**src/rtl/ad9361_ensm_sequencer.sv**
```systemverilog
// ad9361_ensm_sequencer
//
// Pin-control ENSM sequencer for one AD9361 in level mode. Decodes a radio
// request from either the GPIO path or the TDD scheduler and sequences the
// ENABLE/TXNRX pins so that TXNRX is settled for a guard window before ENABLE
// rises, and ENABLE stays low for a hold window before TXNRX may change again.
//
// Parameters:
//   GUARD_CYCLES  clocks TXNRX is stable with ENABLE low before ENABLE rises
//   HOLD_CYCLES   clocks ENABLE stays low after falling before TXNRX may change
//   CNT_W         width of the shared guard/hold down-counter
//
// Ports:
//   clk           system clock, rising edge
//   resetn        asynchronous active-low reset (released synchronously)
//   src_tdd       1: TDD requester owns the ENSM, 0: GPIO requester owns it
//   sw_enable     GPIO request: radio on
//   sw_txnrx      GPIO request: 1 = TX, 0 = RX
//   tdd_rx_req    TDD request: RX on
//   tdd_tx_req    TDD request: TX on
//   clr_err       clears err_conflict
//   enable        AD9361 ENABLE pin
//   txnrx         AD9361 TXNRX pin
//   rx_active     enable & ~txnrx
//   tx_active     enable & txnrx
//   busy          sequencer not idle
//   state_o       0 = IDLE, 1 = SETUP, 2 = ACTIVE, 3 = RELEASE
//   err_conflict  sticky: TDD requested RX and TX at the same time

module ad9361_ensm_sequencer #(
    parameter int unsigned GUARD_CYCLES = 8,
    parameter int unsigned HOLD_CYCLES  = 8,
    parameter int unsigned CNT_W        = 8
) (
    input  logic       clk,
    input  logic       resetn,
    input  logic       src_tdd,
    input  logic       sw_enable,
    input  logic       sw_txnrx,
    input  logic       tdd_rx_req,
    input  logic       tdd_tx_req,
    input  logic       clr_err,
    output logic       enable,
    output logic       txnrx,
    output logic       rx_active,
    output logic       tx_active,
    output logic       busy,
    output logic [1:0] state_o,
    output logic       err_conflict
);

    typedef enum logic [1:0] {
        StIdle    = 2'd0,
        StSetup   = 2'd1,
        StActive  = 2'd2,
        StRelease = 2'd3
    } state_e;

    localparam logic [CNT_W-1:0] GUARD_LOAD = CNT_W'(GUARD_CYCLES - 1);
    localparam logic [CNT_W-1:0] HOLD_LOAD  = CNT_W'(HOLD_CYCLES - 1);
    localparam logic [CNT_W-1:0] CNT_ONE    = CNT_W'(1);

    // ------------------------------------------------------------------
    // Reset: assertion reaches every flop immediately, release is aligned
    // to clk. The first edge after resetn rises only releases core_rstn.
    // ------------------------------------------------------------------
    logic core_rstn;

    always_ff @(posedge clk or negedge resetn) begin
        if (!resetn) begin
            core_rstn <= 1'b0;
        end else begin
            core_rstn <= 1'b1;
        end
    end

    // ------------------------------------------------------------------
    // Target decode from the current requester inputs. A simultaneous
    // TDD RX+TX request decodes as "off" through the XOR.
    // ------------------------------------------------------------------
    logic tgt_on;
    logic tgt_tx;
    logic tdd_conflict;

    always_comb begin
        tgt_on = sw_enable;
        tgt_tx = sw_txnrx;
        if (src_tdd) begin
            tgt_on = tdd_rx_req ^ tdd_tx_req;
            tgt_tx = tdd_tx_req;
        end
    end

    assign tdd_conflict = src_tdd & tdd_rx_req & tdd_tx_req;

    // ------------------------------------------------------------------
    // Sequencer state
    // ------------------------------------------------------------------
    state_e           state_q, state_d;
    logic             enable_q, enable_d;
    logic             txnrx_q, txnrx_d;
    logic [CNT_W-1:0] cnt_q, cnt_d;
    logic             err_q, err_d;

    always_ff @(posedge clk or negedge core_rstn) begin
        if (!core_rstn) begin
            state_q  <= StIdle;
            enable_q <= 1'b0;
            txnrx_q  <= 1'b0;
            cnt_q    <= '0;
            err_q    <= 1'b0;
        end else begin
            state_q  <= state_d;
            enable_q <= enable_d;
            txnrx_q  <= txnrx_d;
            cnt_q    <= cnt_d;
            err_q    <= err_d;
        end
    end

    always_comb begin
        state_d  = state_q;
        enable_d = enable_q;
        txnrx_d  = txnrx_q;
        cnt_d    = cnt_q;

        case (state_q)
            StIdle: begin
                // txnrx keeps whatever direction was last used.
                if (tgt_on) begin
                    txnrx_d = tgt_tx;
                    cnt_d   = GUARD_LOAD;
                    state_d = StSetup;
                end
            end

            StSetup: begin
                if (!tgt_on) begin
                    // Abort before ENABLE ever rises.
                    state_d = StIdle;
                end else if (tgt_tx != txnrx_q) begin
                    // Direction changed during the guard: it must be
                    // re-timed from the new TXNRX level.
                    txnrx_d = tgt_tx;
                    cnt_d   = GUARD_LOAD;
                end else if (cnt_q == '0) begin
                    enable_d = 1'b1;
                    state_d  = StActive;
                end else begin
                    cnt_d = cnt_q - CNT_ONE;
                end
            end

            StActive: begin
                // TXNRX is left untouched here; a new direction is only
                // applied after the hold window and a pass through IDLE.
                if (!tgt_on || (tgt_tx != txnrx_q)) begin
                    enable_d = 1'b0;
                    cnt_d    = HOLD_LOAD;
                    state_d  = StRelease;
                end
            end

            StRelease: begin
                // Requests are ignored until the hold window completes.
                if (cnt_q == '0) begin
                    state_d = StIdle;
                end else begin
                    cnt_d = cnt_q - CNT_ONE;
                end
            end

            default: begin
                state_d  = StIdle;
                enable_d = 1'b0;
            end
        endcase
    end

    // Sticky conflict flag; a new conflict wins over a same-cycle clear.
    always_comb begin
        err_d = err_q;
        if (clr_err) begin
            err_d = 1'b0;
        end
        if (tdd_conflict) begin
            err_d = 1'b1;
        end
    end

    // ------------------------------------------------------------------
    // Outputs (all straight from registers)
    // ------------------------------------------------------------------
    assign enable       = enable_q;
    assign txnrx        = txnrx_q;
    assign rx_active    = enable_q & ~txnrx_q;
    assign tx_active    = enable_q & txnrx_q;
    assign busy         = (state_q != StIdle);
    assign state_o      = state_q;
    assign err_conflict = err_q;

endmodule

```
**config.mk**
```make
export PLATFORM = ihp-sg13g2
export DESIGN_NAME = ad9361_ensm_sequencer
export DESIGN_NICKNAME = d
export VERILOG_FILES = /design/src/rtl/ad9361_ensm_sequencer.sv
export SDC_FILE = /design/constraint.sdc
export NUM_CORES = 1
export LEC_CHECK = 0
export ABC_AREA = 1
export CAP_MARGIN = 20
export CORE_MARGIN = 24
export CORE_UTILIZATION = 30
export CTS_BUF_LIST = sg13g2_buf_2 sg13g2_buf_4 sg13g2_buf_8
export DETAILED_ROUTE_END_ITERATION = 10
export DONT_BUFFER_PORTS = 1
export GPL_ROUTABILITY_DRIVEN = 0
export PLACE_DENSITY = 0.46
export SYNTH_ARGS = -nofsm -noshare
export SYNTH_HDL_FRONTEND = slang
export SYNTH_SLANG_ARGS = --single-unit
```
**constraint.sdc**
```tcl
create_clock -name clk -period 2.4 [get_ports clk]
set_clock_uncertainty 0.05 [all_clocks]
set_input_delay 0.48 -clock clk [delete_from_list [all_inputs] [get_ports clk]]
set_output_delay 0.48 -clock clk [all_outputs]
set_load 0.02 [all_outputs]
```
**ihp-sg13g2_excerpts/config.mk**
```make
# From ihp-sg13g2/config.mk (excerpt)
# A value set with ?= is a default, which the design's own settings replace.
export DONT_USE_CELLS += \
sg13g2_lgcp_1 \
sg13g2_sighold \
sg13g2_slgcp_1 \
sg13g2_dfrbp_2
export CORE_MARGIN ?= 17.5
export PLACE_DENSITY ?= 0.65
export MIN_ROUTING_LAYER    ?= Metal2
export MAX_ROUTING_LAYER    ?= Metal5
```
**ihp-sg13g2_excerpts/tech.lef**
```lef
# From ihp-sg13g2/lef/sg13g2_tech.lef (excerpt)
LAYER Metal1
  TYPE ROUTING ;
  DIRECTION HORIZONTAL ;
  PITCH 0.42 ;
  WIDTH 0.16 ;
END Metal1
LAYER Metal2
  TYPE ROUTING ;
  DIRECTION VERTICAL ;
  PITCH 0.48 ;
  WIDTH 0.20 ;
END Metal2
LAYER Metal3
  TYPE ROUTING ;
  DIRECTION HORIZONTAL ;
  PITCH 0.42 ;
  WIDTH 0.20 ;
END Metal3
LAYER Metal4
  TYPE ROUTING ;
  DIRECTION VERTICAL ;
  PITCH 0.48 ;
  WIDTH 0.20 ;
END Metal4
LAYER Metal5
  TYPE ROUTING ;
  DIRECTION HORIZONTAL ;
  PITCH 0.42 ;
  WIDTH 0.20 ;
END Metal5
# From ihp-sg13g2/lef/sg13g2_stdcell.lef (excerpt)
SITE CoreSite
  CLASS CORE ;
  SIZE 0.48 BY 3.78 ;
END CoreSite
```
**ihp-sg13g2_excerpts/setRC.tcl**
```tcl
# From ihp-sg13g2/setRC.tcl (excerpt)
# kohm/um and pF/um, for estimates until the routed wires are extracted.
set_layer_rc -layer Metal2 -resistance 2.53519E-03 -capacitance 1.69121E-04
set_layer_rc -layer Metal3 -resistance 1.54329E-03 -capacitance 1.82832E-04
set_layer_rc -layer Metal4 -resistance 6.31424E-04 -capacitance 1.66454E-04
set_layer_rc -layer Metal5 -resistance 6.84051E-04 -capacitance 8.57431E-05
set_wire_rc -signal -resistance 2.07259E-03 -capacitance 1.73072E-04
set_wire_rc -clock -resistance 2.48603E-03 -capacitance 1.44812E-04
```
**ihp-sg13g2_excerpts/cells.lib**
```liberty
/* Parts of the Liberty data used for synthesis and timing (excerpt, values as in the source). It
   holds, for a selection of cell families, the type with the most total area after synthesis of run
   1. Some cells of the worst setup path after synthesis of run 1 are included. Some of that path's
   arcs have their delay table, with only the index points near the path's slews and loads. Of an
   arc's conditions, only those that set its delay on the path are kept. The other tables are
   samples, cut to their first index points. Other cells, attributes and tables are omitted. */
/* ihp-sg13g2/lib/sg13g2_stdcell_typ_1p20V_25C.lib */
library (sg13g2_stdcell_typ_1p20V_25C) {
  delay_model : table_lookup;
  capacitive_load_unit (1,pf);
  leakage_power_unit : "1pW";
  time_unit : "1ns";
  voltage_unit : "1V";
  nom_temperature : 25;
  nom_voltage : 1.2;
  operating_conditions (sg13g2_stdcell_typ_1p20V_25C) {
    process : 1;
    temperature : 25;
    voltage : 1.2;
  }
  lu_table_template (TIMING_DELAY_7x7ds1) {
    variable_1 : input_net_transition;
    variable_2 : total_output_net_capacitance;
  }
  power_lut_template (passive_POWER_7x1ds1) {
    variable_1 : input_transition_time;
  }
  cell (sg13g2_a22oi_1) {
    area : 10.8486;
    pin (Y) {
      direction : "output";
      function : "!((A1*A2)+(B1*B2))";
      max_capacitance : 0.3;
      timing () {
        related_pin : "B2";
        timing_sense : negative_unate;
        timing_type : combinational;
        when : "(A1 * !A2)";
        cell_fall (TIMING_DELAY_7x7ds1) {
          index_1 ("0.0186, 0.0966");
          index_2 ("0.001, 0.0234");
          values ( \
            "0.0346027, 0.128508", \
            "0.0598503, 0.170419" \
          );
        }
      }
    }
    pin (A1) {
      direction : "input";
      capacitance : 0.00310361;
      rise_capacitance : 0.00308057;
      fall_capacitance : 0.00312665;
    }
    pin (A2) {
      direction : "input";
      capacitance : 0.00309569;
      rise_capacitance : 0.00314706;
      fall_capacitance : 0.00304433;
    }
    pin (B1) {
      direction : "input";
      capacitance : 0.00303787;
      rise_capacitance : 0.00317505;
      fall_capacitance : 0.0029007;
    }
    pin (B2) {
      direction : "input";
      capacitance : 0.00301539;
      rise_capacitance : 0.00307879;
      fall_capacitance : 0.002952;
    }
  }
  cell (sg13g2_dfrbpq_1) {
    area : 48.9888;
    cell_leakage_power : 510.516;
    pin (Q) {
      direction : "output";
      function : "IQ";
      max_capacitance : 0.3;
    }
    pin (CLK) {
      direction : "input";
      capacitance : 0.00276968;
      rise_capacitance : 0.00296935;
      fall_capacitance : 0.00253673;
      internal_power () {
        rise_power (passive_POWER_7x1ds1) {
          index_1 ("0.0186, 0.0966, 0.174");
          values ( \
            "0.0110468, 0.0106605, 0.0106869" \
          );
        }
      }
    }
    pin (D) {
      direction : "input";
      capacitance : 0.00141962;
      rise_capacitance : 0.00140953;
      fall_capacitance : 0.00142972;
    }
    pin (RESET_B) {
      direction : "input";
      capacitance : 0.00508666;
      rise_capacitance : 0.00509659;
      fall_capacitance : 0.00507838;
    }
    ff (IQ,IQN) {
      clear : "RESET_B'";
      clocked_on : "CLK";
      next_state : "D";
    }
  }
  cell (sg13g2_inv_1) {
    area : 5.4432;
    cell_leakage_power : 63.0032;
    pin (Y) {
      direction : "output";
      function : "!(A)";
      max_capacitance : 0.3;
      timing () {
        related_pin : "A";
        timing_sense : negative_unate;
        timing_type : combinational;
        cell_fall (TIMING_DELAY_7x7ds1) {
          index_1 ("0.0186, 0.0966");
          index_2 ("0.001, 0.0234, 0.039");
          values ( \
            "0.0198838, 0.0721482, 0.106608", \
            "0.0396842, 0.11785, 0.155482" \
          );
        }
      }
    }
    pin (A) {
      direction : "input";
      capacitance : 0.00286745;
      rise_capacitance : 0.0029192;
      fall_capacitance : 0.00281571;
    }
  }
  cell (sg13g2_nand2_1) {
    area : 7.2576;
    cell_leakage_power : 81.2456;
    pin (Y) {
      direction : "output";
      function : "!(A*B)";
      max_capacitance : 0.3;
      timing () {
        related_pin : "A";
        timing_sense : negative_unate;
        timing_type : combinational;
        cell_rise (TIMING_DELAY_7x7ds1) {
          index_1 ("0.0186, 0.0966");
          index_2 ("0.001, 0.0234, 0.039");
          values ( \
            "0.022718, 0.0868603, 0.130096", \
            "0.0437056, 0.129513, 0.174291" \
          );
        }
      }
    }
    pin (A) {
      direction : "input";
      capacitance : 0.00288593;
      rise_capacitance : 0.00292764;
      fall_capacitance : 0.00284422;
    }
    pin (B) {
      direction : "input";
      capacitance : 0.00297812;
      rise_capacitance : 0.00309603;
      fall_capacitance : 0.0028602;
    }
  }
  cell (sg13g2_nand2_2) {
    area : 10.8864;
    pin (Y) {
      direction : "output";
      function : "!(A*B)";
      max_capacitance : 0.6;
      timing () {
        related_pin : "B";
        timing_sense : negative_unate;
        timing_type : combinational;
        cell_fall (TIMING_DELAY_7x7ds1) {
          index_1 ("0.0186, 0.0966");
          index_2 ("0.001, 0.0468");
          values ( \
            "0.0335398, 0.133185", \
            "0.0573555, 0.170153" \
          );
        }
      }
    }
    pin (A) {
      direction : "input";
      capacitance : 0.00559162;
      rise_capacitance : 0.00568422;
      fall_capacitance : 0.00549903;
    }
    pin (B) {
      direction : "input";
      capacitance : 0.00571313;
      rise_capacitance : 0.00595231;
      fall_capacitance : 0.00547395;
    }
  }
  cell (sg13g2_nand2b_1) {
    area : 9.072;
    pin (Y) {
      direction : "output";
      function : "!(!A_N*B)";
      max_capacitance : 0.3;
      timing () {
        related_pin : "B";
        timing_sense : negative_unate;
        timing_type : combinational;
        cell_rise (TIMING_DELAY_7x7ds1) {
          index_1 ("0.0186, 0.0966");
          index_2 ("0.001, 0.0234, 0.039");
          values ( \
            "0.0261567, 0.0904872, 0.133911", \
            "0.0523392, 0.133828, 0.178331" \
          );
        }
      }
    }
    pin (A_N) {
      direction : "input";
      capacitance : 0.00224218;
      rise_capacitance : 0.0022721;
      fall_capacitance : 0.00221226;
    }
    pin (B) {
      direction : "input";
      capacitance : 0.00302537;
      rise_capacitance : 0.00314371;
      fall_capacitance : 0.00290704;
    }
  }
  cell (sg13g2_nor2b_2) {
    area : 12.7008;
    pin (Y) {
      direction : "output";
      function : "!(A+!B_N)";
      max_capacitance : 0.6;
      timing () {
        related_pin : "B_N";
        timing_sense : positive_unate;
        timing_type : combinational;
        cell_rise (TIMING_DELAY_7x7ds1) {
          index_1 ("0.0186, 0.0966");
          index_2 ("0.001, 0.0468, 0.078");
          values ( \
            "0.0785573, 0.213982, 0.30378", \
            "0.116584, 0.252127, 0.34221" \
          );
        }
      }
    }
    pin (A) {
      direction : "input";
      capacitance : 0.00567165;
      rise_capacitance : 0.00582798;
      fall_capacitance : 0.00551533;
    }
    pin (B_N) {
      direction : "input";
      capacitance : 0.00268047;
      rise_capacitance : 0.00272502;
      fall_capacitance : 0.00263592;
    }
  }
  cell (sg13g2_o21ai_1) {
    area : 9.072;
    cell_leakage_power : 126.64;
    pin (Y) {
      direction : "output";
      function : "!((A1+A2)*B1)";
      max_capacitance : 0.3;
    }
    pin (A1) {
      direction : "input";
      capacitance : 0.00337155;
      rise_capacitance : 0.00346418;
      fall_capacitance : 0.00327892;
    }
    pin (A2) {
      direction : "input";
      capacitance : 0.0033406;
      rise_capacitance : 0.00352754;
      fall_capacitance : 0.00315366;
    }
    pin (B1) {
      direction : "input";
      capacitance : 0.00320963;
      rise_capacitance : 0.00329962;
      fall_capacitance : 0.00311964;
    }
  }
}
```
---- After elaboration in Yosys (flattened, before gate mapping) ----
Index checks and enable logic that the tools add are counted.
Widths: inputs -> output; s select.
operators by class
  $add $sub $neg .......................... 1
  multipliers ............................. 0
  div/mod/pow operators ................... 0
  order comparisons ....................... 0
  equal/unequal tests ..................... 13
  shift operators ......................... 0
  muxes and demuxes ....................... 26
  bitwise gates (word level) .............. 6
  reduce and logical (&&, ||, !) cells .... 12
operators by type and width
  kind                 number
  $mux 8               5
  $pmux 8 s4           1
  $ne 2x2->1 const B   7
  $mux 2               6
  $mux 1               11
  $reduce_and 5->1     2
  $logic_not 8->1      1
  $pmux 2 s4           1
  $reduce_bool 2->1    4
  $sub 8x1->8 const B  1
  $ne 3x3->1 const B   2
  $and 1x1->1          4
  $eq 2x2->1 const B   2
  $pmux 1 s2           2
  $reduce_and 4->1     1
  $reduce_and 3->1     1
  $eq 2x1->1 const B   1
  $logic_not 2->1      1
  $logic_not 1->1      1
  $logic_or 1x1->1     1
  $ne 1x1->1           1
  $not 1->1            1
  $xor 1x1->1          1
storage, ports and cells
  flip-flop bits (word level) ............. 14
  latch bits .............................. 0
  memory bits (writable) .................. 0
  memory bits (read-only) ................. 0
  input bits .............................. 8
  output and inout port bits .............. 8
  word-level logic and storage cells ...... 64
  memories ................................ 0

---- Logic depth before layout (Yosys ltp) ----
Gate-level depths: netlist of run 1.
  depth after elaboration ................. 6
  mapped depth ............................ 10
  depth with buffers taken out ............ 10

---- Worst setup path after synthesis of run 1 ----
No wires, ideal clock.
  path kind ............................... input to register
  from .................................... input port src_tdd
  to ...................................... register cnt_q[0]
  setup time .............................. 127 ps
  arrival time ............................ 1089 ps
  required time ........................... 2223 ps
  setup slack ............................. 1134 ps
  stages .................................. 9
  path buffers ............................ 0
  path through ............................ inv_2 > nor2_1 > nand2b_1 > nor2b_2 > inv_1 > nand2_1 > nand2_2 > nor2_2 > a22oi_1
between the ends
  cells in the longest elaborated chain, start to end .. 5
  elaborated cells between the ends (all ways) .. 12
  classes of those cells .................. eq/ne: 4; mux: 5; reduce/logical: 3
ends and longest elaborated chain
  item                                            RTL line  text
  start, declared                                 37        input logic src_tdd,
  $mux 1                                          88        if (src_tdd) begin
  $ne 1x1->1 or $logic_not 1->1 (tied branches)   141, 157
  $mux 8 or $logic_or 1x1->1 (tied branches)      141, 157
  $mux 8 or $ne 2x2->1 (tied branches)            n/a
  $pmux 8 s4 or $reduce_and 3->1 (tied branches)  n/a
  end signal, assigned                            116       cnt_q <= cnt_d;
  end, declared                                   102       logic [CNT_W-1:0] cnt_q, cnt_d;
Parallel ways exist; a longest one is shown, timed or not. The select of a mux whose other input is x is not followed.
A chain may end at the register's enable or synchronous reset.

---- Worst setup path after layout of run 1 ----
  from .................................... register cnt_q[1]
  to ...................................... register cnt_q[5]
between the ends
  cells in the longest elaborated chain, start to end .. 5
  elaborated cells between the ends (all ways) .. 6
  classes of those cells .................. add/sub: 1; mux: 4; reduce/logical: 1
ends and longest elaborated chain
  item                                            RTL line  text
  $sub 8x1->8 or $logic_not 8->1 (tied branches)  n/a
  $mux 8 (*)                                      146, 166
  $mux 8                                          141       end else if (tgt_tx != txnrx_q) begin
  $mux 8                                          138       if (!tgt_on) begin
  $pmux 8 s4 (*)                                  127       case (state_q)
Every way passes the cells marked *; elsewhere a longest branch is shown, timed or not. The select of a mux whose other input is x is not followed.

---- The excerpt's cells in the synthesized netlist of run 1 ----
cells by type
  cell                           number  total area (um^2)
  dfrbpq_1                       14      685.8
  nand2_1                        38      275.8
  inv_1                          15      81.6
  o21ai_1                        8       72.6
  a22oi_1                        3       32.5
  nand2_2                        2       21.8
  nand2b_1                       2       18.1
  nor2b_2                        1       12.7
  types not in the excerpt (11)  36      350.2
  all cells                      119     1551.2

---- Worst setup path after synthesis of run 1, arc by arc ----
No wires, ideal clock.
launch
  path kind ............................... input to register
  input arrival ........................... 0.4800 ns
arcs
  cell      pins    edges       input slew (ns)  fanout  load capacitance (pF)  arc delay (ns)  output arrival (ns)
  inv_2     A->Y    fall->rise  0.0000           3       0.0091                 0.0247          0.5047
  nor2_1    B->Y    rise->fall  0.0225           1       0.0029                 0.0275          0.5322
  nand2b_1  B->Y    fall->rise  0.0177           1       0.0027                 0.0308          0.5630
  nor2b_2   B_N->Y  rise->rise  0.0253           5       0.0152                 0.1237          0.6867
  inv_1     A->Y    rise->fall  0.0837           5       0.0142                 0.0800          0.7667
  nand2_1   A->Y    fall->rise  0.0604           2       0.0119                 0.0708          0.8376
  nand2_2   B->Y    rise->fall  0.0683           9       0.0292                 0.1153          0.9529
  nor2_2    B->Y    fall->rise  0.1028           3       0.0092                 0.0830          1.0359
  a22oi_1   B2->Y   rise->fall  0.0696           1       0.0014                 0.0531          1.0890
at the end point
  arrival time ............................ 1.0890 ns
  required time ........................... 2.2232 ns
  setup slack ............................. 1.1342 ns

==> results of run 1 <==
cell families after synthesis:
group,count (synthesis),synth area share [%]
buffers and inverters,17,6.67
flip-flops,14,44.2
AO/OA/AOI/OAI,13,7.95
AND/OR/NAND/NOR,70,37.0
other,1,0.468
XOR/XNOR,4,3.74
registers in the layout, summed over array words and instances (netlist names):
register and flops:
err_conflict 1, core_rstn 1, cnt_q 8, state_o 2, txnrx 1, enable 1
cell usage after synthesis (all sizes together):
cell,instances
xnor2,4
buf,1
nand2,40
a22oi,3
dfrbpq,14
nor2b,4
nand2b,2
o21ai,8
and2,1
nand3,11
nand4,2
tiehi,1
a21oi,2
inv,16
nor2,10
worst max-delay path, cell delays in order (launching register included):
cell	delay (ns)
dfrbpq_1	0.21
nor2_2	0.10
nand4_1	0.21
nor2_2	0.15
nand3_1	0.27
buf_1	0.19
o21ai_1	0.06
o21ai_1	0.07
final cells by class:
class,count,area share [%]
Clock buffer,3,2.72
Multi-Input combinational cell,87,47.1
Sequential cell,14,42.8
Inverter,16,5.55
Timing Repair Buffer,3,1.36
Tie cell,1,0.453
per-stage QoR:
step	std cells	instance area (µm²)	util (%)	hold slack (ns)
after floorplan	119	1550	-	0.210
after global placement	121	1560	32.0	0.224
after detailed placement	121	1560	32.0	0.225
after CTS	124	1600	32.9	0.240
after global routing	124	1600	32.9	0.259
final	124	1600	32.9	0.240
power by group:
part	internal (mW)	total (mW)	switching, mW
combinational	0.0787	0.213	0.135
clock	0.0462	0.0963	0.0499
sequential	0.389	0.445	0.0556
worst max path at each step:
stage	endpoint	depth (start not counted)	start	slack [ns]
final	cnt_q[5]	7	cnt_q[1]	0.97
after global routing	cnt_q[5]	7	cnt_q[1]	0.80
after CTS	cnt_q[5]	7	cnt_q[1]	0.94
after detailed placement	cnt_q[5]	10	src_tdd	0.91
after global placement	cnt_q[5]	10	src_tdd	0.95
after floorplan	cnt_q[0]	9	src_tdd	1.13
metal layers:
| metal | vias up | GRT usage [%] | wire (µm) |
|---|---|---|---|
| Metal5 | - | 0 | 0 |
| Metal4 | 0 | 0 | 49 |
| Metal3 | 11 | 4.97 | 1240 |
| Metal2 | 334 | 6.93 | 1490 |
| Metal1 | 397 | - | - |
==> impl.org, run 1 <==
** Run status
- The run finished with clean final reports.

** Clock network
- After clock tree synthesis, the flow added hold-fix buffers numbering 0.
- Once the clock tree was built, the resizer swapped 0 gates to a different size.
- Once the clock tree was built, the setup fixing pass inserted 0 buffers.
- CTS tree :: built
- CTS max path bufs :: 2
- For the worst-skew pair, the clock arrives at the later sink with an insertion delay of 0.18 ns.
- Clock-pin slew was measured on the worst setup and hold paths at 0.05 ns.
- The clock net in this run drives a total of 14 sinks.
- The cell sitting at the root of the clock tree is a buf_4.
- In this run, CTS created clock tree buffers numbering 3.
- H-tree Lvls :: 1

** Hold path
- The worst hold path terminates at cnt_q[7].
- The worst hold path was traced through 2 stages.
- The min-delay analysis places its worst path in the category register to register.
- Worst Hold Launch :: cnt_q[7]

** Yosys
- Leading cell types by total area after synthesis :: dfrbpq_1 (44%), nand2_1 (18%), nand3_1 (6.4%)
- The cell count after synthesis came out at 119.
- Net Count, Synth :: 127
- Area fraction of the dominant cell type after synthesis :: 44.2%
- Syn Std Cell Area :: 1550 µm²
- For this run, the number of Yosys warnings is 1.
- Synthesis instantiated 19 different standard cells from the library.
- Sequential-to-total area share from yosys stat :: 44.2%
- The largest total area in the synthesized netlist belongs to dfrbpq_1.
- Avg Synthesized Cell Area :: 13.0 µm²
- The synthesized design contains 14 register bits.

** Layout
- Leaving out fill and tap cells, the most frequent cells in the layout are nand2_1 (38), inv_1 (15), dfrbpq_1 (14).
- Total area of multi-input combinational cells :: 755 µm²
- Share of cells above drive strength 1 :: 8.87%
- Synthesis-to-finish area growth :: 3.28%
- Layout net count :: 134
- Sequential cell area :: 686 µm²
- The library cell used most frequently in the layout, excluding fill and tap cells, is nand2_1.
- Number of filler cells placed in the layout :: 332
- 0 antenna diodes ended up in the layout.

** Detailed routing
- DR pass1 iterations :: 4
- # DRC :: 0
- Overall via count from detail_route :: 742
- Wires add up to 2.79 mm.
- DR vias/cell :: 5.98
- Antenna violation net count after detailed routing :: 0
- After the first detailed-routing iteration, the DRC count stood at 79.
- After detailed routing, the average wire length per cell comes to 22.5 µm.

** Worst setup path
- Worst Reg2Reg Path Length in Cells :: 7
- Critical R2R Capture :: cnt_q[5]
- R2R Path Start :: cnt_q[1]
- The worst setup path is of the register to register kind.
- Startpoint types :: register
- At the worst endpoint, the arrival time is 1.45 ns.
- Setup slack on the worst reg-to-reg path comes out at 0.97 ns.
- For the worst setup path, the data required time is 2.41 ns.
- Crit-path max FO :: 6
- Kind of end point of the critical path :: register

** Floorplan
- Die Y :: 120 µm
- For this configuration, the core starts out at a cell density of 31.9%.
- Core Rows :: 18
- The die covers 14400 µm².
- Top Ports :: 16
- The region available for standard cell placement spans 4870 µm².
- The die is 120 µm wide.
- The design received a total of 0 well taps at floorplan.

** Timing
- TNS Setup :: 0 ns
- Worst Max-Slew Pin Slew :: 0.268 ns
- The total count of max-transition violations in the final report came to 0.
- Headroom to the max-slew limit came out at 89.3%.
- The final critical path takes up 59.8% of the cycle.
- The hold violation total from the final report came to 0.
- The max-fanout violation count came to 0.
- Setup violations remaining at the end of the flow were counted as 0.
- Counting I/O delays and the setup requirement, the final critical path takes 1.43 ns.
- Setup repair after global routing left no endpoint under its margin.
- Derived from the worst setup path, the maximum achievable clock frequency is 0.697 GHz.
- Across all setup checks in the final design, the least slack found is 0.965 ns.

** Power and ir drop
- Total chip power :: 0.754 mW
- P_leak :: 207 nW
- The worst-case IR drop observed on VDD is 0.00256 V.
- Power per unit of standard cell area :: 471 nW/µm²

** Job
- Max-cap violations :: 0

** Global route
- Remaining global-route overflow :: 0
- Number of global-route vias before repair :: 750
- Entering global routing, the biggest net connects 9 pins.
- Antenna violations before repair :: 0
- The first global-routing pass estimated 4.66 mm of wire.
- Overall routing resource usage :: 2.92%

** Placed design
- Prior to clock tree synthesis, the placed netlist has a worst setup slack of 0.908 ns.
- PortBufs :: 0
- Once detailed placement completed, the half-perimeter wirelength came to 2.24 mm.
No activity file was read; power rests on OpenSTA's default activity.
==> run 2: changes to the inputs <==
ABC_AREA = 0   (was 1)
clock period = 1.4 ns   (was 2.4 ns; I/O delays follow)
==> run 2 against run 1 <==
Compared with the run above: maximum frequency increased by 24%; area after synthesis shrank 4.6%; worst setup slack lost 0.72 ns; die area fell by 2.7%; power rose by 12%; cell count fell by 19%; critical endpoint is now cnt_q[6]; routed wire length is 6.5% lower; sequential share of layout area up 2.6 points.
==> impl.org, run 2 <==
** Worst setup path
- Critical path, cell by cell :: xor2_1, o21ai_1, a22oi_1, a21oi_1, a21o_1
- Crit-path max FO :: 7 (+1)
- Required time of the critical path :: 1.41 ns (-1.00 ns)
- STA classifies the critical path endpoint as a register.
- Critical Path Max Stage Delay :: 0.29 ns (+0.02 ns)
- Slowest CP cell :: a22oi_1
- The worst setup path is of the register to register kind.
- The data arrival time of the worst path is 1.17 ns (-0.28 ns).
- STA classifies the critical path startpoint as a register.

** Yosys
- Number of instances in the synthesized netlist :: 96 (-19%)
- Warnings from Yosys :: 1 (unchanged)
- The area fraction in compound gates after synthesis is 20.8% (+13 points).
- Avg Synthesized Cell Area :: 15.4 µm² (+18%)
- Biggest area consumer among synthesized cells :: dfrbpq_1
- The fraction of synthesized cell area in xor and xnor cells was 2.94% (-0.80 points).
- The number of distinct standard cells referenced by the synthesized netlist came to 26 (+7).
- Net Count, Synth :: 104 (-18%)
- Post-synthesis simple-gate area fraction :: 21.7% (-15 points)
- In the post-synthesis netlist, the cell with the most instances is dfrbpq_1.
- The post-synthesis sequential area ratio was 46.3% (+2.1 points).
- Among all flip-flop cells after synthesis, the most frequent one is dfrbpq_1.
- The fraction of synthesized cell area taken by the top area cell type was 46.3% (+2.1 points).
- In the post-synthesis netlist, the biggest area contributors are dfrbpq_1 (46%), a21oi_1 (8.0%), o21ai_1 (6.1%).
- The flip-flop and latch count after synthesis was 14 (unchanged).
- By area, the combinational part of the netlist is dominated by simple AND/OR/NAND/NOR gates.
- Proportion of synthesized area in mux cells :: 2.45% (+2.5 points)
- The summed instance area of the synthesized netlist is 1480 µm² (-4.6%).
- Ranked by instance count, the synthesized netlist is headed by dfrbpq_1 (14), a21oi_1 (13), nor2_1 (10), o21ai_1 (10), a21o_1 (7).

** Global route
- Overall routing resource usage :: 2.66% (-0.26 points)
- Number of global-route vias before repair :: 631 (-16%)
- The initial antenna violation count came to 0 (unchanged).
- The overall overflow remaining after global route came to 0 (unchanged).
- Pin count of the biggest net entering global routing :: 9 (unchanged)
- Wire length of the first global-routing pass :: 4.00 mm (-14%)

** Layout
- Number of filler cells placed in the layout :: 298 (-10%)
- Most frequent cells in the layout :: dfrbpq_1 (14), a21oi_1 (13), o21ai_1 (10), nor2_1 (10), a21o_1 (7)
- Flip-flop count of the largest register, all copies and words added :: 8 (unchanged)
- Share of cells above drive strength 1 :: 8.00% (-0.87 points)
- The design area was 1510 µm² (-5.8%).
- Antenna fix cells :: 0 (unchanged)
- Layout net count :: 110 (-18%)
- Ranked by flip-flop count, first place goes to cnt_q.
- From synthesis to final layout, the design area changed by 1.96%.
- The library cell used most frequently in the layout, excluding fill and tap cells, is dfrbpq_1.

** Clock network
- Clk pin slew, worst setup/hold paths :: 0.05 ns (about the same)
- The hold-fix buffer count after cts is 0 (unchanged).
- The number of instances resized during post-cts repair was 0 (unchanged).
- The clock latency at the later pin of the worst-skew pair is 0.17 ns (about the same).
- TritonCTS built the clock tree.
- The number of H-tree levels was 1 (unchanged).
- The post-CTS setup buffer count is 0 (unchanged).
- The number of sinks on the clock net is 14 (unchanged).
- Clock buffer count from CTS :: 3 (unchanged)
- Cell at the root of the clock tree :: buf_4
- The number of buffers on the longest clock path was 2 (unchanged).

** Timing
- Rel. slew slack :: 86.2% (-3.1 points)
- Final setup fails :: 0 (unchanged)
- Shortest period the worst path allows :: 1.16 ns (-0.276 ns)
- The fmax was 0.862 GHz (+24%).
- Final hold violations :: 0 (unchanged)
- The worst slack on hold paths came to 0.134 ns (-0.106 ns).
- The post-route fraction of the period consumed by the critical path came to 82.8% (+23 points).
- TNS Setup :: 0 ns (unchanged)
- Max-slew violation count :: 0 (unchanged)
- The max-fanout violation count came to 0 (unchanged).
- Setup repair after global routing left no endpoint under its margin.
- Worst Max-Slew Pin Slew :: 0.345 ns (+0.0770 ns)

** Detailed routing
- Routed wire length per instance :: 26.1 µm (+16%)
- Sum of routed wire length over all layers :: 2.61 mm (-6.5%)
- DR vias/cell :: 6.51 (+8.8%)
- The detailed-route DRC error count came to 0 (unchanged).
- DR pass1 iterations :: 4 (unchanged)
- The number of nets still failing antenna checks after routing was 0 (unchanged).
- Length of routed Metal4 wiring :: 55 µm (+12%)
- Overall via count from detail_route :: 651 (-12%)
- The length of routed wiring on Metal2 came to 1.43 mm (-4.1%).
- Sum of Metal3 wire segment lengths after detailed routing :: 1.12 mm (-10%)
- First-iteration detailed-routing DRC count :: 24 (-70%)

** Power and ir drop
- The clock group share of total power came to 19.1% (+6.3 points).
- The peak ir drop on the vdd network came to 0.00293 V (+14%).
- P_leak :: 192 nW (-7.5%)
- The internal power consumption came to 0.673 mW (+31%).
- The fraction of power spent switching nets came to 20.1% (-12 points).
- Power per unit of standard cell area :: 558 nW/µm² (+19%)
- Sequential cell fraction of total power :: 69.2% (+10 points)
- The net switching component of the power came to 0.169 mW (-30%).
- Total chip power :: 0.843 mW (+12%)
- The combinational share of power came to 11.7% (-17 points).

** Job
- The max capacitance violation total is 0 (unchanged).

** Placed design
- Placed Area :: 1470 µm² (-5.9%)
- Detailed-placement wirelength estimate :: 2.00 mm (-11%)
- PortBufs :: 0 (unchanged)

** Floorplan
- The total die area was 14000 µm² (-2.7%).
- The area inside the core boundary came to 4500 µm² (-7.5%).
- The initial core utilization is 32.9% (+1.0 points).
- The number of ports placed on the die boundary is 16 (unchanged).
- Core Rows :: 17 (-1)
- The number of tap cells inserted was 0 (unchanged).
- Die Y :: 118 µm (-1.4%)
- The die extent in x came to 118 µm (-1.4%).

** Run status
- Status :: complete, no violations

** Hold path
- Class of the worst hold path :: primary input to register
## run 2: cell types whose count changed after synthesis, moves of 3 or more
cell	previous run	this run
nor2_1	6	10
nand2_1	38	6
a21oi_1	2	13
xnor2_1	4	1
nor2_2	4	0
nand3_1	11	2
inv_1	15	6
a21o_1	0	7
## run 2: cell type report
type / count / area, µm² / area share, %
Timing Repair Buffer: 3 / 23.6 / 1.56
Tie cell: 1 / 7.26 / 0.481
Clock buffer: 3 / 43.5 / 2.88
Inverter: 7 / 39.9 / 2.64
Sequential cell: 14 / 686 / 45.4
Multi-Input combinational cell: 72 / 709 / 47.0
## run 2: worst paths after layout
check	from	end	slack [ns]	cells past startpoint
setup / recovery	txnrx	cnt_q[6]	0.24	5
hold / removal	clr_err	err_conflict	0.13	1
setup reg to reg	txnrx	cnt_q[6]	0.24	5
hold reg to reg	cnt_q[1]	cnt_q[1]	0.28	2
max in group asynchronous	core_rstn	txnrx	0.62	1
min in group asynchronous	resetn	core_rstn	0.15	0
## run 2: worst max-delay path, delay by kind of cell, from the launching register on
family,cells,cell delay (ns)
AOI/OAI and AO/OA,4,0.59
DFF,1,0.25
xor gates and xnor gates,1,0.16
## run 2: stage by stage
stage / utilization, % / setup slack [ns] / cells
global route: 33.5 / 0.122 / 100
CTS: 33.5 / 0.224 / 100
floorplan: - / 0.306 / 96
finish: 33.5 / 0.241 / 100
detailed placement: 32.6 / 0.204 / 97
global placement: 32.6 / 0.231 / 97
## run 2: layer usage
layer	up-vias	track usage, %	part of all wire [%]
Metal4	0	0	2.1
Metal2	294	6.45	55
Metal3	13	4.43	43
Metal1	344	-	-
Metal5	-	0	0
## run 2: cell families (layout without fill, tap and decap cells)
logic type | count (synthesis) | after routing
and+or+nand+nor | 36 | 36
AOI/OAI and AO/OA | 31 | 31
DFF | 14 | 14
buffers and inverters | 9 | 13
xor gates and xnor gates | 3 | 3
muxes | 2 | 2
other | 1 | 1
## run 2: power by group through the flow
stage          Combinational [mW]  Clock, mW  Sequential (mW)
6_report                   0.0984      0.161            0.583
5_1_grt                     0.110      0.186            0.587
4_1_cts                     0.100      0.171            0.584
3_5_place_dp               0.0989          0            0.592
3_3_place_gp               0.0980          0            0.592
2_1_floorplan              0.0777          0            0.591
==> run 3: changes to the inputs <==
ABC_AREA = 1   (was 0)
PLACE_DENSITY = 0.48   (was 0.46)
clock period = 1 ns   (was 1.4 ns; I/O delays follow)
==> run 3 against run 2 <==
Compared with the run above: utilization rose by 6.7 points; cell area rose by 30%; the run now ends with negative setup slack unresolved; sequential power rose by 71%.
==> impl.org, run 3 (synthesis gave the netlist of run 1 again) <==
** Timing
- The minimum clock period was 1.05 ns (-0.106 ns).
- The final count of negative-setup-slack endpoints came to 10 (+10).
- Worst Max-Slew Pin Slew :: 0.169 ns (-0.177 ns)
- The hold violation total from the final report was 0 (unchanged).
- Max-slew violation count :: 0 (unchanged)
- Period Utilization, post-route :: 105% (+22 points)
- The worst-case setup margin in the final layout is -0.0531 ns (-0.294 ns).
- RSZ-0062 raised after global routing :: true
- The worst slack on hold paths came to 0.0475 ns (-0.0867 ns).
- Max-fanout violation count :: 0 (unchanged)
- The sum of negative setup slack is -0.246 ns (-0.246 ns).
- The relative slew slack came to 93.3% (+7.0 points).
- Maximum operating frequency :: 0.950 GHz (+10%)

** Detailed routing
- The total wirelength of the detailed-routed design is 3.01 mm (+16%).
- The vias per cell came to 5.04 (-23%).
- DR pass1 iterations :: 4 (unchanged)
- Antenna violation net count after detailed routing :: 0 (unchanged)
- Overall via count from detail_route :: 842 (+29%)
- First-iteration detailed-routing DRC count :: 57 (+140%)
- Routed wire length per instance :: 18.0 µm (-31%)
- # DRC :: 0 (unchanged)

** Global route
- The Metal4 layer usage reported by global route is 0% (unchanged).
- Wire length of the first global-routing pass :: 4.85 mm (+21%)
- The overall overflow remaining after global route is 0 (unchanged).
- The Metal2 routing resource usage after global routing came to 7.66% (+1.2 points).
- The Metal3 usage in global routing is 4.92% (+0.49 points).
- After global routing, the most crowded layer is Metal2.
- Antenna violations before repair :: 0 (unchanged)
- Overall routing resource usage :: 3.07% (+0.40 points)
- Pin count of the biggest net entering global routing :: 9 (unchanged)
- Number of global-route vias before repair :: 881 (+40%)

** Layout
- Register name with the most flops :: cnt_q
- The multi-input logic area is 769 µm² (+8.4%).
- Antenna fix cells :: 0 (unchanged)
- Flip-flop count of the largest register, all copies and words added :: 8 (unchanged)
- Share of cells above drive strength 1 :: 14.4% (+6.4 points)
- The top cell types in the final layout, fill and taps aside, are buf_1 (38), nand2_1 (35), inv_1 (15).
- The register area was 688 µm² (+0.26%).
- Most common library cell in the layout ignoring fill and taps :: buf_1
- The area growth from synthesis to layout is 26.1%.
- Final standard cell utilization of the core :: 40.2% (+6.7 points)
- The number of fill cells in the layout came to 322 (+8.1%).
- Layout net count :: 176 (+60%)

** Power and ir drop
- Internal Dissipation :: 1.41 mW (+110%)
- Net switching share of the total power :: 31.5% (+11 points)
- The net switching component of the power was 0.650 mW (+280%).
- P_leak :: 188 nW (-1.9%)
- Clock share of power :: 12.7% (-6.4 points)
- Max rail drop VDD :: 0.0211 V (+620%)
- The power per unit of standard cell area was 1060 nW/µm² (+89%).
- Comb pwr share :: 39.1% (+27 points)
- The register share of total power came to 48.3% (-21 points).
- The overall power is 2.07 mW (+150%).

** Worst setup path
- Startpoint types :: register
- The worst setup path is of the register to register kind.
- The worst register-to-register path ends at enable.
- The depth of the most critical reg-to-reg path was 8 (+3).
- The data arrival time of the worst path came to 1.08 ns (-0.09 ns).
- The worst reg-to-reg setup slack was -0.05 ns (-0.29 ns).
- R2R Path Start :: cnt_q[1]
- Required time of the critical path :: 1.02 ns (-0.39 ns)
- Kind of end point of the critical path :: register
- The maximum fanout encountered on the critical timing path was 5 (-2).

** Floorplan
- The area inside the core boundary was 4870 µm² (+8.1%).
- Die Y :: 120 µm (+1.4%)
- Top Ports :: 16 (unchanged)
- The total die area is 14400 µm² (+2.8%).
- The number of placement rows is 18 (+1).
- The die extent in x was 120 µm (+1.4%).
- Well Taps :: 0 (unchanged)
- Initial standard-cell utilization of the core :: 31.9% (-1.0 points)

** Placed design
- The worst setup timing slack at the placement stage was -0.0780 ns (-0.282 ns).
- The post-DP HPWL is 2.33 mm (+17%).
- The number of I/O port buffers was 0 (unchanged).

** Hold path
- The startpoint identified for the worst hold timing path is clr_err.
- Class of the worst hold path :: primary input to register
- For hold timing, the worst endpoint is err_conflict.
- The cell depth of the worst min-delay path is 1 (unchanged).

** Clock network
- The hold-fix buffer count after cts was 0 (unchanged).
- Sinks on the clock net :: 14 (unchanged)
- Clk pin slew, worst setup/hold paths :: 0.06 ns (about the same)
- The number of buffers on the longest clock path is 2 (unchanged).
- Clock buffer count from CTS :: 3 (unchanged)
- TritonCTS built the clock tree.
- Skew-Pair Late Insertion Delay :: 0.18 ns (about the same)
- H-tree Lvls :: 1 (unchanged)
- Cell at the root of the clock tree :: buf_4

** Run status
- Violations in the final reports :: negative setup slack
- Status :: finished, violations left

** Job
- The max capacitance violation total is 0 (unchanged).
-- run 3: cell types whose count changed in the layout (fill, tap and decap cells not counted), sizes merged, moves of 7 or more --
cell	previous run	this run
a21o	7	0
a21oi	13	2
buf	6	49
inv	7	16
nand2	6	40
nand3	2	11
-- run 3: metrics by stage --
stage	instance area, µm²	instances
after floorplan	1550	119
after global placement	1860	161
after detailed placement	1860	161
after CTS	1930	166
after global routing	1960	167
final	1960	167
-- run 3: cell type report --
class,instances,share of cell area (%)
multi-input combinational,87,39.3
tie,1,0.371
clock buffer,4,2.69
sequential,14,35.2
inverter,16,4.55
timing repair buffer,45,17.9
-- run 3: how the worst max path moves through the flow --
stage,start,endpoint,slack [ns],depth (start not counted)
3_5_place_dp,src_tdd,cnt_q[0],-0.08,9
5_1_grt,cnt_q[1],state_o[1],-0.17,7
4_1_cts,cnt_q[1],enable,-0.06,8
2_1_floorplan,cnt_q[1],state_o[0],-0.03,8
3_3_place_gp,src_tdd,cnt_q[1],-0.07,9
6_report,cnt_q[1],enable,-0.05,8
-- run 3: what timing repair did --
| action | 4_1_cts | 5_1_grt |
|---|---|---|
| setup buffers | 1 | 1 |
| setup endpoints to repair | 14 | 13 |
| gates resized for setup | 4 | 5 |
| pin swaps | 1 | 3 |
-- run 3: routing by layer --
metal | share of wire, % | routed length [µm] | vias to the layer above
Metal2 | 54 | 1620 | 350
Metal4 | 3.8 | 115 | 0
Metal1 | - | - | 479
Metal3 | 42 | 1270 | 13
Metal5 | 0 | 0 | -
-- run 3: worst max-delay path, stage by stage, from the launching register on --
cell and delay [ns]:
dfrbpq_2 0.19, nor2_2 0.06, nand4_1 0.16, nor2_2 0.10, nand3_1 0.11, buf_4 0.12, nor2_2 0.04, nand3_1 0.07
nand2_1 0.04
-- run 3: power groups by stage --
stage | logic [mW] | clock network, mW | registers [mW]
after global placement | 0.763 | 0 | 1.01
after floorplan | 0.418 | 0 | 1.05
after CTS | 0.791 | 0.273 | 0.999
after detailed placement | 0.766 | 0 | 1.01
after global routing | 0.919 | 0.291 | 1.01
final | 0.807 | 0.262 | 0.997
